This run uses the IHP SG13G2 PDK with a modified .lib file. The gates' delay, capacitance and power values were changed, so the results differ from those of the original IHP SG13G2. The other PDK files (.lef, .gds, wire RC) are unchanged.

`config.mk`:
```
export PLATFORM = ihp-sg13g2
export DESIGN_NAME = graphic_multi_ball
export DESIGN_NICKNAME = d
export VERILOG_FILES = /design/src/rtl/graphic_multi_ball.sv
export SDC_FILE = /design/constraint.sdc
export NUM_CORES = 2
export LEC_CHECK = 0
export BUFFER_PORTS_ARGS = -buffer_cell sg13g2_buf_2
export CAP_MARGIN = 20
export CORE_MARGIN = 35
export CORE_UTILIZATION = 40
export DETAILED_ROUTE_END_ITERATION = 16
export LIB_FILES = /design/modified/sg13g2_stdcell_typ_1p20V_25C.lib
export PLACE_DENSITY = 0.62
export SETUP_SLACK_MARGIN = 0.1
export SLEW_MARGIN = 20
export SYNTH_ARGS = -nofsm -noshare
export SYNTH_HDL_FRONTEND = slang
export SYNTH_SLANG_ARGS = --single-unit
export TNS_END_PERCENT = 30
```
`constraint.sdc`:
```
create_clock -name i_clk -period 5 [get_ports i_clk]
set_clock_uncertainty 0.15 [all_clocks]
set_input_delay 0.75 -clock i_clk [delete_from_list [all_inputs] [get_ports i_clk]]
set_output_delay 0.75 -clock i_clk [all_outputs]
set_load 0.05 [all_outputs]
```
`src/rtl/graphic_multi_ball.sv`:
```
// Multi-ball pixel colouriser: renders NUM_BALLS filled circles over a safe/background field
// with a 3-stage pipeline, per-frame position latching and per-frame overlap reporting.
module graphic_multi_ball #(
    parameter int SCREEN_WIDTH  = 800,
    parameter int SCREEN_HEIGHT = 600,
    parameter int NUM_BALLS     = 2,
    parameter int BALL_RADIUS   = 20,
    parameter logic [NUM_BALLS*12-1:0] BALL_COLORS = {12'h0FF, 12'hF00},
    parameter logic [11:0] SAFE_COLOR = 12'h0F0,
    parameter logic [11:0] BKG_COLOR  = 12'h00F,
    localparam int XW = $clog2(SCREEN_WIDTH),
    localparam int YW = $clog2(SCREEN_HEIGHT)
) (
    input  logic                    i_clk,
    input  logic                    i_rst,
    input  logic                    i_frame_start,
    input  logic [NUM_BALLS*XW-1:0] i_ball_x,
    input  logic [NUM_BALLS*YW-1:0] i_ball_y,
    input  logic [NUM_BALLS-1:0]    i_ball_en,
    input  logic                    i_is_safe,
    input  logic                    i_disp_enbl,
    input  logic [10:0]             i_h_coord,
    input  logic [9:0]              i_v_coord,
    input  logic                    i_hsync,
    input  logic                    i_vsync,
    output logic [XW-1:0]           o_screen_x,
    output logic [YW-1:0]           o_screen_y,
    output logic                    o_is_pixel_valid,
    output logic [3:0]              o_red,
    output logic [3:0]              o_green,
    output logic [3:0]              o_blue,
    output logic                    o_hsync,
    output logic                    o_vsync,
    output logic                    o_overlap
);

    localparam logic [23:0] R2 = 24'(BALL_RADIUS * BALL_RADIUS);

    logic [NUM_BALLS*XW-1:0] sh_x_q;
    logic [NUM_BALLS*YW-1:0] sh_y_q;
    logic [NUM_BALLS-1:0]    sh_en_q;

    logic signed [11:0] dx_d [NUM_BALLS];
    logic signed [11:0] dy_d [NUM_BALLS];
    logic signed [11:0] dx_q [NUM_BALLS];
    logic signed [11:0] dy_q [NUM_BALLS];
    logic [23:0]        dist2_d [NUM_BALLS];
    logic [23:0]        dist2_q [NUM_BALLS];

    logic s1_safe_q, s1_de_q, s1_hs_q, s1_vs_q;
    logic s2_safe_q, s2_de_q, s2_hs_q, s2_vs_q;
    logic hs_q, vs_q;
    logic [11:0] colour_d, colour_q;
    logic        acc_d, acc_q, overlap_d, overlap_q;

    logic [NUM_BALLS-1:0] hit;
    logic [11:0]          hit_col;
    logic                 any_hit;
    logic [3:0]           hit_cnt;
    logic                 pix_overlap;

    assign o_screen_x       = i_h_coord[XW-1:0];
    assign o_screen_y       = i_v_coord[YW-1:0];
    assign o_is_pixel_valid = i_disp_enbl && (i_h_coord < 11'(SCREEN_WIDTH))
                              && (i_v_coord < 10'(SCREEN_HEIGHT));

    // Zero-extend both operands to 12 bits so left/above-centre pixels go negative, not wrap.
    always_comb begin
        for (int k = 0; k < NUM_BALLS; k++) begin
            dx_d[k] = 12'(i_h_coord) - 12'(sh_x_q[XW*k +: XW]);
            dy_d[k] = 12'(i_v_coord) - 12'(sh_y_q[YW*k +: YW]);
        end
    end

    always_comb begin
        for (int k = 0; k < NUM_BALLS; k++) begin
            dist2_d[k] = 24'(dx_q[k]) * 24'(dx_q[k]) + 24'(dy_q[k]) * 24'(dy_q[k]);
        end
    end

    // Descending scan so the lowest-index hit ball has the final say.
    always_comb begin
        hit     = '0;
        hit_col = '0;
        any_hit = 1'b0;
        hit_cnt = '0;
        for (int k = NUM_BALLS - 1; k >= 0; k--) begin
            hit[k] = sh_en_q[k] && (dist2_q[k] <= R2);
            if (hit[k]) begin
                hit_col = BALL_COLORS[12*k +: 12];
                any_hit = 1'b1;
            end
            hit_cnt = hit_cnt + {3'b000, hit[k]};
        end
        if (!s2_de_q)       colour_d = 12'h000;
        else if (any_hit)   colour_d = hit_col;
        else if (s2_safe_q) colour_d = SAFE_COLOR;
        else                colour_d = BKG_COLOR;
        pix_overlap = s2_de_q && (hit_cnt >= 4'd2);
    end

    // A pixel overlapping on the frame_start cycle belongs to the frame that is starting.
    always_comb begin
        acc_d     = i_frame_start ? pix_overlap : (acc_q | pix_overlap);
        overlap_d = i_frame_start ? acc_q : overlap_q;
    end

    always_ff @(posedge i_clk) begin
        if (i_rst) begin
            sh_x_q    <= '0;
            sh_y_q    <= '0;
            sh_en_q   <= '0;
            s1_safe_q <= 1'b0;
            s1_de_q   <= 1'b0;
            s1_hs_q   <= 1'b0;
            s1_vs_q   <= 1'b0;
            s2_safe_q <= 1'b0;
            s2_de_q   <= 1'b0;
            s2_hs_q   <= 1'b0;
            s2_vs_q   <= 1'b0;
            hs_q      <= 1'b0;
            vs_q      <= 1'b0;
            colour_q  <= '0;
            acc_q     <= 1'b0;
            overlap_q <= 1'b0;
            for (int k = 0; k < NUM_BALLS; k++) begin
                dx_q[k]    <= '0;
                dy_q[k]    <= '0;
                dist2_q[k] <= '0;
            end
        end else begin
            if (i_frame_start) begin
                sh_x_q  <= i_ball_x;
                sh_y_q  <= i_ball_y;
                sh_en_q <= i_ball_en;
            end
            s1_safe_q <= i_is_safe;
            s1_de_q   <= i_disp_enbl;
            s1_hs_q   <= i_hsync;
            s1_vs_q   <= i_vsync;
            s2_safe_q <= s1_safe_q;
            s2_de_q   <= s1_de_q;
            s2_hs_q   <= s1_hs_q;
            s2_vs_q   <= s1_vs_q;
            hs_q      <= s2_hs_q;
            vs_q      <= s2_vs_q;
            colour_q  <= colour_d;
            acc_q     <= acc_d;
            overlap_q <= overlap_d;
            for (int k = 0; k < NUM_BALLS; k++) begin
                dx_q[k]    <= dx_d[k];
                dy_q[k]    <= dy_d[k];
                dist2_q[k] <= dist2_d[k];
            end
        end
    end

    assign o_red     = colour_q[11:8];
    assign o_green   = colour_q[7:4];
    assign o_blue    = colour_q[3:0];
    assign o_hsync   = hs_q;
    assign o_vsync   = vs_q;
    assign o_overlap = overlap_q;

endmodule

```
`ihp-sg13g2_excerpts/config.mk`:
```
# Excerpt of ihp-sg13g2/config.mk
# The design's config.mk overrides what is set with ?=.
export DONT_USE_CELLS += \
sg13g2_lgcp_1 \
sg13g2_sighold \
sg13g2_slgcp_1 \
sg13g2_dfrbp_2
export CORE_MARGIN ?= 17.5
export PLACE_DENSITY ?= 0.65
export MIN_ROUTING_LAYER    ?= Metal2
export MAX_ROUTING_LAYER    ?= Metal5
```
`ihp-sg13g2_excerpts/tech.lef`:
```
# Excerpt of ihp-sg13g2/lef/sg13g2_tech.lef
LAYER Metal1
  TYPE ROUTING ;
  DIRECTION HORIZONTAL ;
  PITCH 0.42 ;
  WIDTH 0.16 ;
END Metal1
LAYER Metal2
  TYPE ROUTING ;
  DIRECTION VERTICAL ;
  PITCH 0.48 ;
  WIDTH 0.20 ;
END Metal2
LAYER Metal3
  TYPE ROUTING ;
  DIRECTION HORIZONTAL ;
  PITCH 0.42 ;
  WIDTH 0.20 ;
END Metal3
LAYER Metal4
  TYPE ROUTING ;
  DIRECTION VERTICAL ;
  PITCH 0.48 ;
  WIDTH 0.20 ;
END Metal4
LAYER Metal5
  TYPE ROUTING ;
  DIRECTION HORIZONTAL ;
  PITCH 0.42 ;
  WIDTH 0.20 ;
END Metal5
# Excerpt of ihp-sg13g2/lef/sg13g2_stdcell.lef
SITE CoreSite
  CLASS CORE ;
  SIZE 0.48 BY 3.78 ;
END CoreSite
```
`ihp-sg13g2_excerpts/setRC.tcl`:
```
# Excerpt of ihp-sg13g2/setRC.tcl
# Resistance in kohm and capacitance in pF, per um of wire. Final timing uses extracted values instead.
set_layer_rc -layer Metal2 -resistance 2.53519E-03 -capacitance 1.69121E-04
set_layer_rc -layer Metal3 -resistance 1.54329E-03 -capacitance 1.82832E-04
set_layer_rc -layer Metal4 -resistance 6.31424E-04 -capacitance 1.66454E-04
set_layer_rc -layer Metal5 -resistance 6.84051E-04 -capacitance 8.57431E-05
set_wire_rc -signal -resistance 2.07259E-03 -capacitance 1.73072E-04
set_wire_rc -clock -resistance 2.48603E-03 -capacitance 1.44812E-04
```
`ihp-sg13g2_excerpts/modified/cells.lib`:
```
/* modified .lib (not the original values) */
/* Excerpt of the modified library that the flow read. Cells: for some kinds of gate, the type with
   the most total area after synthesis. It also covers part of the worst setup path after layout.
   Delay tables are given for some arcs of that path, cut to the rows and columns near its slews and
   loads. Where several tables fit an arc's edges, the slowest sets its delay; tables that set no
   delay on this path are left out. Further tables are examples, with their first few index points
   only. Everything else is left out. */
/* /design/modified/sg13g2_stdcell_typ_1p20V_25C.lib (modified) */
library (sg13g2_stdcell_typ_1p20V_25C) {
  delay_model : table_lookup;
  capacitive_load_unit (1,pf);
  leakage_power_unit : "1pW";
  time_unit : "1ns";
  voltage_unit : "1V";
  input_threshold_pct_fall : 50;
  input_threshold_pct_rise : 50;
  nom_voltage : 1.2;
  output_threshold_pct_fall : 50;
  output_threshold_pct_rise : 50;
  slew_lower_threshold_pct_fall : 20;
  slew_lower_threshold_pct_rise : 20;
  slew_upper_threshold_pct_fall : 80;
  slew_upper_threshold_pct_rise : 80;
  power_lut_template (POWER_7x7ds1) {
    variable_1 : input_transition_time;
    variable_2 : total_output_net_capacitance;
  }
  lu_table_template (TIMING_DELAY_7x7ds1) {
    variable_1 : input_net_transition;
    variable_2 : total_output_net_capacitance;
  }
  power_lut_template (passive_POWER_7x1ds1) {
    variable_1 : input_transition_time;
  }
  cell (sg13g2_a21oi_1) {
    area : 9.072;
    cell_leakage_power : 119.056;
    pin (Y) {
      direction : "output";
      function : "!((A1*A2)+B1)";
    }
    pin (A1) {
      direction : "input";
      capacitance : 0.00352629;
    }
    pin (A2) {
      direction : "input";
      capacitance : 0.0035679;
    }
    pin (B1) {
      direction : "input";
      capacitance : 0.0033676;
    }
  }
  cell (sg13g2_a22oi_1) {
    area : 10.8486;
    pin (Y) {
      direction : "output";
      function : "!((A1*A2)+(B1*B2))";
      timing () {
        related_pin : "A1";
        timing_sense : negative_unate;
        timing_type : combinational;
        when : "(A2 * B1)";
        cell_fall (TIMING_DELAY_7x7ds1) {
          index_1 ("0.0966, 0.174, 0.3294");
          index_2 ("0.001, 0.0234");
          values ( \
            "0.0448909, 0.107208", \
            "0.0569154, 0.12928", \
            "0.0738468, 0.164502" \
          );
        }
      }
    }
    pin (A1) {
      direction : "input";
      capacitance : 0.00363122;
    }
    pin (A2) {
      direction : "input";
      capacitance : 0.00362196;
    }
    pin (B1) {
      direction : "input";
      capacitance : 0.00355431;
    }
    pin (B2) {
      direction : "input";
      capacitance : 0.00352801;
    }
  }
  cell (sg13g2_and2_1) {
    area : 9.072;
    cell_leakage_power : 94.9509;
    pin (X) {
      direction : "output";
      function : "(A*B)";
      timing () {
        related_pin : "A";
        timing_sense : positive_unate;
        timing_type : combinational;
        cell_rise (TIMING_DELAY_7x7ds1) {
          index_1 ("0.0186, 0.0966, 0.174");
          index_2 ("0.001, 0.0234, 0.039");
          values ( \
            "0.0556899, 0.113469, 0.150179", \
            "0.0827292, 0.141326, 0.177972", \
            "0.100473, 0.159764, 0.1966" \
          );
        }
      }
    }
    pin (A) {
      direction : "input";
      capacitance : 0.00213575;
    }
    pin (B) {
      direction : "input";
      capacitance : 0.00213034;
    }
  }
  cell (sg13g2_buf_1) {
    area : 7.2576;
    cell_leakage_power : 90.4599;
    pin (X) {
      direction : "output";
      function : "A";
      timing () {
        related_pin : "A";
        timing_sense : positive_unate;
        timing_type : combinational;
        cell_rise (TIMING_DELAY_7x7ds1) {
          index_1 ("0.0186, 0.0966, 0.174, 0.3294");
          index_2 ("0.0234, 0.039, 0.0648");
          values ( \
            "0.0876394, 0.120757, 0.175422", \
            "0.113413, 0.146585, 0.201164", \
            "0.129792, 0.162901, 0.217572", \
            "0.154055, 0.187101, 0.241526" \
          );
        }
      }
    }
    pin (A) {
      direction : "input";
      capacitance : 0.00251236;
    }
  }
  cell (sg13g2_dfrbpq_1) {
    area : 48.9888;
    cell_leakage_power : 495.201;
    pin (Q) {
      direction : "output";
      function : "IQ";
      timing () {
        related_pin : "CLK";
        timing_sense : non_unate;
        timing_type : rising_edge;
        cell_rise (TIMING_DELAY_7x7ds1) {
          index_1 ("0.0186, 0.0966");
          index_2 ("0.001, 0.0234");
          values ( \
            "0.12036, 0.170598", \
            "0.14929, 0.199971" \
          );
        }
      }
    }
    pin (CLK) {
      direction : "input";
      capacitance : 0.00293586;
      internal_power () {
        rise_power (passive_POWER_7x1ds1) {
          index_1 ("0.0186, 0.0966");
          values ( \
            "0.00729089, 0.00703593" \
          );
        }
      }
    }
    pin (D) {
      direction : "input";
      capacitance : 0.0015048;
    }
    pin (RESET_B) {
      direction : "input";
      capacitance : 0.00539186;
    }
    ff (IQ,IQN) {
      clear : "RESET_B'";
      clocked_on : "CLK";
      next_state : "D";
    }
  }
  cell (sg13g2_inv_1) {
    area : 5.4432;
    cell_leakage_power : 52.9227;
    pin (Y) {
      direction : "output";
      function : "!(A)";
      timing () {
        related_pin : "A";
        timing_sense : negative_unate;
        timing_type : combinational;
        cell_fall (TIMING_DELAY_7x7ds1) {
          index_1 ("0.3294, 0.6408");
          index_2 ("0.001, 0.0234, 0.039");
          values ( \
            "0.0447777, 0.141988, 0.181971", \
            "0.0577964, 0.194664, 0.248839" \
          );
        }
      }
    }
    pin (A) {
      direction : "input";
      capacitance : 0.00341227;
    }
  }
  cell (sg13g2_mux2_1) {
    area : 18.144;
    cell_leakage_power : 288.217;
    pin (X) {
      direction : "output";
      function : "(!S*A0)+(S*A1)";
      timing () {
        related_pin : "A0";
        timing_sense : positive_unate;
        timing_type : combinational;
        cell_rise (TIMING_DELAY_7x7ds1) {
          index_1 ("0.0186, 0.0966");
          index_2 ("0.001, 0.0234");
          values ( \
            "0.0590995, 0.111927", \
            "0.0856657, 0.138743" \
          );
        }
      }
    }
    pin (A0) {
      direction : "input";
      capacitance : 0.00228005;
    }
    pin (A1) {
      direction : "input";
      capacitance : 0.00236538;
    }
    pin (S) {
      direction : "input";
      capacitance : 0.00414125;
    }
  }
  cell (sg13g2_nand2_1) {
    area : 7.2576;
    cell_leakage_power : 72.3086;
    pin (Y) {
      direction : "output";
      function : "!(A*B)";
    }
    pin (A) {
      direction : "input";
      capacitance : 0.00320338;
    }
    pin (B) {
      direction : "input";
      capacitance : 0.00330571;
    }
  }
  cell (sg13g2_nand3_1) {
    area : 9.072;
    pin (Y) {
      direction : "output";
      function : "!(A*B*C)";
      timing () {
        related_pin : "B";
        timing_sense : negative_unate;
        timing_type : combinational;
        cell_rise (TIMING_DELAY_7x7ds1) {
          index_1 ("0.0186, 0.0966, 0.174");
          index_2 ("0.001, 0.0234");
          values ( \
            "0.0200853, 0.0633048", \
            "0.038792, 0.0927676", \
            "0.0490486, 0.116555" \
          );
        }
      }
    }
    pin (A) {
      direction : "input";
      capacitance : 0.00319654;
    }
    pin (B) {
      direction : "input";
      capacitance : 0.00334053;
    }
    pin (C) {
      direction : "input";
      capacitance : 0.00330688;
    }
  }
  cell (sg13g2_nor2_1) {
    area : 7.2576;
    cell_leakage_power : 56.388;
    pin (Y) {
      direction : "output";
      function : "!(A+B)";
      timing () {
        related_pin : "A";
        timing_sense : negative_unate;
        timing_type : combinational;
        cell_rise (TIMING_DELAY_7x7ds1) {
          index_1 ("0.0186, 0.0966");
          index_2 ("0.001, 0.0234");
          values ( \
            "0.0272661, 0.112396", \
            "0.0426469, 0.132626" \
          );
        }
      }
    }
    pin (A) {
      direction : "input";
      capacitance : 0.00288865;
    }
    pin (B) {
      direction : "input";
      capacitance : 0.00277311;
    }
  }
  cell (sg13g2_o21ai_1) {
    area : 9.072;
    cell_leakage_power : 87.3816;
    pin (Y) {
      direction : "output";
      function : "!((A1+A2)*B1)";
      timing () {
        related_pin : "B1";
        timing_sense : negative_unate;
        timing_type : combinational;
        when : "(!A1 * A2)";
        cell_fall (TIMING_DELAY_7x7ds1) {
          index_1 ("0.0966, 0.174, 0.3294");
          index_2 ("0.001, 0.0234, 0.039");
          values ( \
            "0.041055, 0.131924, 0.184109", \
            "0.0498852, 0.158926, 0.214651", \
            "0.0611828, 0.200565, 0.26582" \
          );
        }
      }
      internal_power () {
        related_pin : "B1";
        rise_power (POWER_7x7ds1) {
          index_1 ("0.0186, 0.0966");
          index_2 ("0.001, 0.0234");
          values ( \
            "0.001519, 0.00197964", \
            "0.00138144, 0.00176794" \
          );
        }
      }
    }
    pin (A1) {
      direction : "input";
      capacitance : 0.00310183;
    }
    pin (A2) {
      direction : "input";
      capacitance : 0.00307335;
    }
    pin (B1) {
      direction : "input";
      capacitance : 0.00295286;
    }
  }
  cell (sg13g2_or2_1) {
    area : 9.072;
    cell_leakage_power : 142.47;
    pin (X) {
      direction : "output";
      function : "(A+B)";
    }
    pin (A) {
      direction : "input";
      capacitance : 0.00298719;
    }
    pin (B) {
      direction : "input";
      capacitance : 0.00277952;
    }
  }
  cell (sg13g2_or4_1) {
    area : 14.5152;
    pin (X) {
      direction : "output";
      function : "(A+B+C+D)";
      timing () {
        related_pin : "A";
        timing_sense : positive_unate;
        timing_type : combinational;
        cell_fall (TIMING_DELAY_7x7ds1) {
          index_1 ("0.0186, 0.0966");
          index_2 ("0.001, 0.0234");
          values ( \
            "0.193778, 0.284224", \
            "0.22101, 0.311434" \
          );
        }
      }
    }
    pin (A) {
      direction : "input";
      capacitance : 0.0031313;
    }
    pin (B) {
      direction : "input";
      capacitance : 0.00302155;
    }
    pin (C) {
      direction : "input";
      capacitance : 0.00298191;
    }
    pin (D) {
      direction : "input";
      capacitance : 0.00288257;
    }
  }
  cell (sg13g2_tiehi) {
    area : 7.2576;
    cell_leakage_power : 69.6793;
    pin (L_HI) {
      direction : "output";
      function : "1";
    }
  }
  cell (sg13g2_xnor2_1) {
    area : 14.5152;
    cell_leakage_power : 165.552;
    pin (Y) {
      direction : "output";
      function : "!(A^B)";
      timing () {
        related_pin : "B";
        timing_sense : non_unate;
        timing_type : combinational;
        cell_fall (TIMING_DELAY_7x7ds1) {
          index_1 ("0.0966, 0.174");
          index_2 ("0.001, 0.0234, 0.039");
          values ( \
            "0.0459208, 0.118026, 0.162147", \
            "0.0566596, 0.139184, 0.185354" \
          );
        }
      }
      internal_power () {
        related_pin : "B";
        rise_power (POWER_7x7ds1) {
          index_1 ("0.0186, 0.0966");
          index_2 ("0.001, 0.0234, 0.039");
          values ( \
            "0.00731829, 0.00728787, 0.00712184", \
            "0.00700807, 0.00715311, 0.00711787" \
          );
        }
      }
    }
    pin (A) {
      direction : "input";
      capacitance : 0.00702724;
    }
    pin (B) {
      direction : "input";
      capacitance : 0.00636039;
    }
  }
}
```
# results with the modified .lib
### Use of the excerpt's cells after synthesis

Instances and area
* xnor2_1: count 782, total area 11350.9 sq um
* dfrbpq_1: count 151, total area 7397.3 sq um
* o21ai_1: count 609, total area 5524.8 sq um
* nand2_1: count 682, total area 4949.7 sq um
* nor2_1: count 568, total area 4122.3 sq um
* a21oi_1: count 439, total area 3982.6 sq um
* buf_1: count 413, total area 2997.4 sq um
* a22oi_1: count 144, total area 1562.2 sq um
* mux2_1: count 76, total area 1378.9 sq um
* and2_1: count 123, total area 1115.9 sq um
* nand3_1: count 124, total area 1124.9 sq um
* or2_1: count 81, total area 734.8 sq um
* inv_1: count 131, total area 713.1 sq um
* or4_1: count 2, total area 29.0 sq um
* tiehi: count 1, total area 7.3 sq um
* types not in the excerpt (24): count 1212, total area 14945.2 sq um
* total: count 5538, total area 61936.4 sq um

### Cell delays on the worst setup path of the routed design

Extracted parasitics: loads include the wires, and delays are computed at the effective capacitance, not at the whole load.

* path kind: register to register
* clock arrival at the launching flip-flop: 0.2447 ns

Arcs
* dfrbpq_1: pins CLK to Q, transitions rise to rise, input wire delay 0.0000 ns, input slew 0.0153 ns, fanout 2, load 0.0107 pF, arc delay 0.1408 ns, arrival at the output 0.3855 ns
* buf_1: pins A to X, transitions rise to rise, input wire delay 0.0001 ns, input slew 0.0405 ns, fanout 8, load 0.0402 pF, arc delay 0.1301 ns, arrival at the output 0.5157 ns
* buf_1: pins A to X, transitions rise to rise, input wire delay 0.0001 ns, input slew 0.1284 ns, fanout 8, load 0.0400 pF, arc delay 0.1550 ns, arrival at the output 0.6708 ns
* buf_1: pins A to X, transitions rise to rise, input wire delay 0.0007 ns, input slew 0.1280 ns, fanout 8, load 0.0359 pF, arc delay 0.1464 ns, arrival at the output 0.8178 ns
* a22oi_1: pins A2 to Y, transitions rise to fall, input wire delay 0.0004 ns, input slew 0.1155 ns, fanout 1, load 0.0038 pF, arc delay 0.0570 ns, arrival at the output 0.8752 ns
* o21ai_1: pins A2 to Y, transitions fall to rise, input wire delay 0.0000 ns, input slew 0.0401 ns, fanout 6, load 0.0414 pF, arc delay 0.2795 ns, arrival at the output 1.1548 ns
* inv_1: pins A to Y, transitions rise to fall, input wire delay 0.0008 ns, input slew 0.3414 ns, fanout 4, load 0.0160 pF, arc delay 0.1111 ns, arrival at the output 1.2667 ns
* nor2_1: pins A to Y, transitions fall to rise, input wire delay 0.0001 ns, input slew 0.0867 ns, fanout 3, load 0.0152 pF, arc delay 0.0974 ns, arrival at the output 1.3642 ns
* xnor2_1: pins A to Y, transitions rise to rise, input wire delay 0.0001 ns, input slew 0.0998 ns, fanout 3, load 0.0157 pF, arc delay 0.1171 ns, arrival at the output 1.4814 ns
* xnor2_1: pins B to Y, transitions rise to fall, input wire delay 0.0002 ns, input slew 0.1069 ns, fanout 1, load 0.0041 pF, arc delay 0.0574 ns, arrival at the output 1.5391 ns
* a221oi_1: pins A2 to Y, transitions fall to rise, input wire delay 0.0000 ns, input slew 0.0350 ns, fanout 3, load 0.0268 pF, arc delay 0.2086 ns, arrival at the output 1.7477 ns
* xor2_1: pins B to X, transitions rise to rise, input wire delay 0.0009 ns, input slew 0.2276 ns, fanout 1, load 0.0074 pF, arc delay 0.1195 ns, arrival at the output 1.8681 ns
* [... 5 more ...]
* a22oi_1: pins A1 to Y, transitions rise to fall, input wire delay 0.0001 ns, input slew 0.1518 ns, fanout 1, load 0.0042 pF, arc delay 0.0636 ns, arrival at the output 2.4368 ns
* or4_1: pins A to X, transitions fall to fall, input wire delay 0.0000 ns, input slew 0.0428 ns, fanout 2, load 0.0125 pF, arc delay 0.2484 ns, arrival at the output 2.6852 ns
* o21ai_1: pins A1 to Y, transitions fall to rise, input wire delay 0.0001 ns, input slew 0.0743 ns, fanout 3, load 0.0200 pF, arc delay 0.1782 ns, arrival at the output 2.8635 ns
* o21ai_1: pins A2 to Y, transitions rise to fall, input wire delay 0.0002 ns, input slew 0.1803 ns, fanout 4, load 0.0254 pF, arc delay 0.1664 ns, arrival at the output 3.0302 ns
* a21oi_2: pins A1 to Y, transitions fall to rise, input wire delay 0.0006 ns, input slew 0.1326 ns, fanout 2, load 0.0078 pF, arc delay 0.0563 ns, arrival at the output 3.0871 ns
* o21ai_1: pins A2 to Y, transitions rise to fall, input wire delay 0.0000 ns, input slew 0.0352 ns, fanout 2, load 0.0105 pF, arc delay 0.0682 ns, arrival at the output 3.1553 ns
* a221oi_1: pins A1 to Y, transitions fall to rise, input wire delay 0.0001 ns, input slew 0.0781 ns, fanout 2, load 0.0125 pF, arc delay 0.1372 ns, arrival at the output 3.2926 ns
* o21ai_1: pins B1 to Y, transitions rise to fall, input wire delay 0.0002 ns, input slew 0.1274 ns, fanout 1, load 0.0040 pF, arc delay 0.0577 ns, arrival at the output 3.3505 ns
* nand3_1: pins B to Y, transitions fall to rise, input wire delay 0.0000 ns, input slew 0.0426 ns, fanout 3, load 0.0161 pF, arc delay 0.0571 ns, arrival at the output 3.4076 ns
* o21ai_1: pins A1 to Y, transitions rise to fall, input wire delay 0.0001 ns, input slew 0.0564 ns, fanout 2, load 0.0086 pF, arc delay 0.0744 ns, arrival at the output 3.4822 ns
* a21o_1: pins A1 to X, transitions fall to fall, input wire delay 0.0001 ns, input slew 0.0631 ns, fanout 1, load 0.0077 pF, arc delay 0.0756 ns, arrival at the output 3.5578 ns
* a21oi_2: pins A1 to Y, transitions fall to rise, input wire delay 0.0001 ns, input slew 0.0238 ns, fanout 1, load 0.0023 pF, arc delay 0.0285 ns, arrival at the output 3.5864 ns

* arrival time: 3.5864 ns
* required time: 4.9812 ns
* slack: 1.3949 ns

# results with the modified .lib
==> results.sh <==
export IMPL_postCtsHoldBufs=0
export IMPL_grt_max_degree=17
export IMPL_irDropWorstVdd_mv=4.78
export IMPL_dieArea_um2=215000
export IMPL_max_slew_margin_rel=0.817
export IMPL_worstPathArrival_ps=3590
export IMPL_core_area_um2=153000
export IMPL_violations="max-fanout violations"
export IMPL_routed_wl_mm=146
export IMPL_ys_seq_area_frac=0.119
export IMPL_antenna_found_initial=0
export IMPL_worst_pin_slew_ps=459
export IMPL_tapcell_inserted=0
export IMPL_drc_errors=0
export IMPL_power_mw=7.76
export IMPL_required_ps=4980
export IMPL_clk_pin_slew_ps=20
export IMPL_cts_setup_buffers=0
export IMPL_worstSkewPairLatency_ps=250
export IMPL_crit_path_frequent_cell="o21ai_1"
export IMPL_startpoint_type="flop"
export IMPL_min_path_type="flop to flop"
export IMPL_hpwl_mm=122
export IMPL_gp_congestion=0.508
export IMPL_final_nets=5638
export IMPL_critPathTopFamily="compound AO/OA/AOI/OAI gates"
export IMPL_ys_ff_latch=151
export IMPL_wl_per_cell_um=26.1
export IMPL_cts_tree="done"
export IMPL_fin_crit_sh=0.721
export IMPL_ys_flop_type="dfrbpq_1"
export IMPL_initialDrtViolationCount=2516
export IMPL_grt_use_total=0.0847
export IMPL_ys_types=39
export IMPL_synth_area_mux_share=0.0223
export IMPL_root_buffer="buf_16"
export IMPL_start_util=0.405
export IMPL_syn_to_final_growth_pct=0.820
export IMPL_postPlaceCellArea_um2=60100
export IMPL_slowest_delay_ps=280
export IMPL_fmax_mhz=277
export IMPL_synthSimpleGateAreaFrac=0.281
export IMPL_yosysTopAreaCell="xnor2_1"
export IMPL_ctsLongestPathBuffers=3
export IMPL_synth_compound_area_frac=0.220
export IMPL_grt_overflow=0
export IMPL_synth_top_area_share=0.183
export IMPL_cp_max_fo=8
export IMPL_via_per_inst=6.43
export IMPL_rsz0062_at_grt="false"
export IMPL_period_needed_ps=3610
export IMPL_finalSetupTns_ps=0
export IMPL_status="finished with violations"
export IMPL_max_cap_violations=0
export IMPL_p_leak_nw=6770
export IMPL_num_io_pins=106
export IMPL_io_buffers=105
export IMPL_synth_area_leaders="xnor2_1 18%, dfrbpq_1 12%, o21ai_1 8.9%"
export IMPL_cts_resized=0
export IMPL_grt_pass1_vias=33700
export IMPL_grt_pass1_wl_mm=223
export IMPL_syn_cell_area_um2=61900
export IMPL_setup_viol=0
export IMPL_avgSynthCellArea_um2=11.2
export IMPL_postLayoutCoreUtil=0.408
export IMPL_std_cell_rows=103
export IMPL_power_density_nw_per_um2=124
export IMPL_drv_fanout=1
export IMPL_diodes=0
export IMPL_fillers=10100
export IMPL_path_buf_inv=4
export IMPL_whs_ps=33.9
export IMPL_die_h_um=464
export IMPL_first_pass_iters=5
export IMPL_yosys_warnings=1
export IMPL_drtAntennaViolNets=0
export IMPL_worstSetupPathType="flop to flop"
export IMPL_synth_comb_area_leader="simple AND/OR/NAND/NOR gates"
export IMPL_cts_inserted_buffers=49
export IMPL_dieWidth_um=464
export IMPL_crit_slowest_cell="o21ai_1"
export IMPL_drive_gt1_frac=0.0344
export IMPL_critPathCaptureType="flop"
export IMPL_htreeDepth=5
export IMPL_hold_viol_final=0
export IMPL_stdcell_area_um2=62400
export IMPL_clock_sinks=151
export IMPL_synth_cells=5538
export IMPL_drv_slew=0
export IMPL_synth_xor_area_share=0.237
export IMPL_vias=35900
## metrics by stage
step                instances  setup slack [ps]
global route             5575              1040
finish                   5575              1390
global placement         5517              1510
CTS                      5575              1350
detailed placement       5517              1430
floorplan                5688              2250
## power by group
part	switching [mW]	internal, mW
sequential	0.0807	1.25
clock	0.620	1.54
combinational	2.64	1.63
total	3.34	4.42
## routing by layer
| metal | vias up | share of wire | track usage | routed length [um] |
|---|---|---|---|---|
| Metal5 | - | 0.00080 | 0 | 116 |
| Metal4 | 27 | 0.062 | 0.00324 | 9050 |
| Metal3 | 1312 | 0.44 | 0.137 | 64500 |
| Metal2 | 16300 | 0.49 | 0.205 | 72100 |
| Metal1 | 18200 | - | - | - |
## synth_stat cells, types with 95 or more instances
library cell / number
nand3_1: 124
dfrbpq_1: 151
and2_1: 123
buf_1: 413
nor2b_1: 95
nand2b_1: 169
nand2_1: 682
a22oi_1: 144
buf_2: 128
o21ai_1: 609
nor3_1: 102
inv_1: 131
xnor2_1: 782
a21o_1: 120
a21oi_1: 439
nor2_1: 568
xor2_1: 228
## cell type report
| cell class | count | area [um^2] | area share |
|---|---|---|---|
| Inverter | 141 | 797 | 0.0128 |
| Sequential cell | 151 | 7400 | 0.118 |
| Timing Repair Buffer | 491 | 3750 | 0.0601 |
| Multi-Input combinational cell | 4583 | 47100 | 0.754 |
| Tie cell | 151 | 1100 | 0.0175 |
| Clock buffer | 58 | 2300 | 0.0369 |
## cell families after synthesis
group,Yosys count
AOI/OAI and AO/OA,1385
xor gates and xnor gates,1010
muxes,76
and+or+nand+nor,2112
buffers and inverters,803
DFF,151
other,1
## worst register-to-register path, delay by kind of cell, from the launching register on
| kind | cells | stage delay [ps] |
|---|---|---|
| and+or+nand+nor | 4 | 450 |
| xor gates and xnor gates | 6 | 630 |
| AOI/OAI and AO/OA | 14 | 1600 |
| DFF | 1 | 140 |
| buffers and inverters | 4 | 550 |
## state kept, by name (all words and copies together), names as in the netlist, 2 cells and up
signal,flops
dist2_q,48
dx_q,24
dy_q,22
sh_x_q,20
sh_y_q,20
colour_q,3
sh_en_q,2
## placed cells by master, fill, tap and decap left out, types with 14 or more instances in the layout
| cell type | instances |
|---|---|
| buf_2 | 114 |
| nand2_1 | 682 |
| nand3_1 | 124 |
| nor3_1 | 102 |
| and2_1 | 123 |
| a21oi_1 | 439 |
| nand4_1 | 51 |
| nand2b_1 | 169 |
| nor2_1 | 568 |
| tiehi | 151 |
| nor4_1 | 26 |
| a22oi_1 | 144 |
| xor2_1 | 228 |
| buf_16 | 49 |
| and3_1 | 25 |
| or2_1 | 81 |
| a221oi_1 | 68 |
| nor2b_1 | 95 |
| a21o_1 | 120 |
| nand3b_1 | 23 |
| mux2_1 | 76 |
| buf_1 | 386 |
| inv_1 | 131 |
| o21ai_1 | 609 |
| dfrbpq_1 | 151 |
| xnor2_1 | 782 |
| and4_1 | 14 |
## final timing paths
kind / start / to / slack, ps / depth (start not counted)
max: dy_q[0][17]$_SDFF_PP0_ / dist2_q[0][47]$_SDFF_PP0_ / 1390 / 28
min: s2_hs_q$_SDFF_PP0_ / o_hsync$_SDFF_PP0_ / 30 / 1
max reg2reg: dy_q[0][17]$_SDFF_PP0_ / dist2_q[0][47]$_SDFF_PP0_ / 1390 / 28
min reg2reg: s2_hs_q$_SDFF_PP0_ / o_hsync$_SDFF_PP0_ / 30 / 1
(Power assumes the default switching activity.)
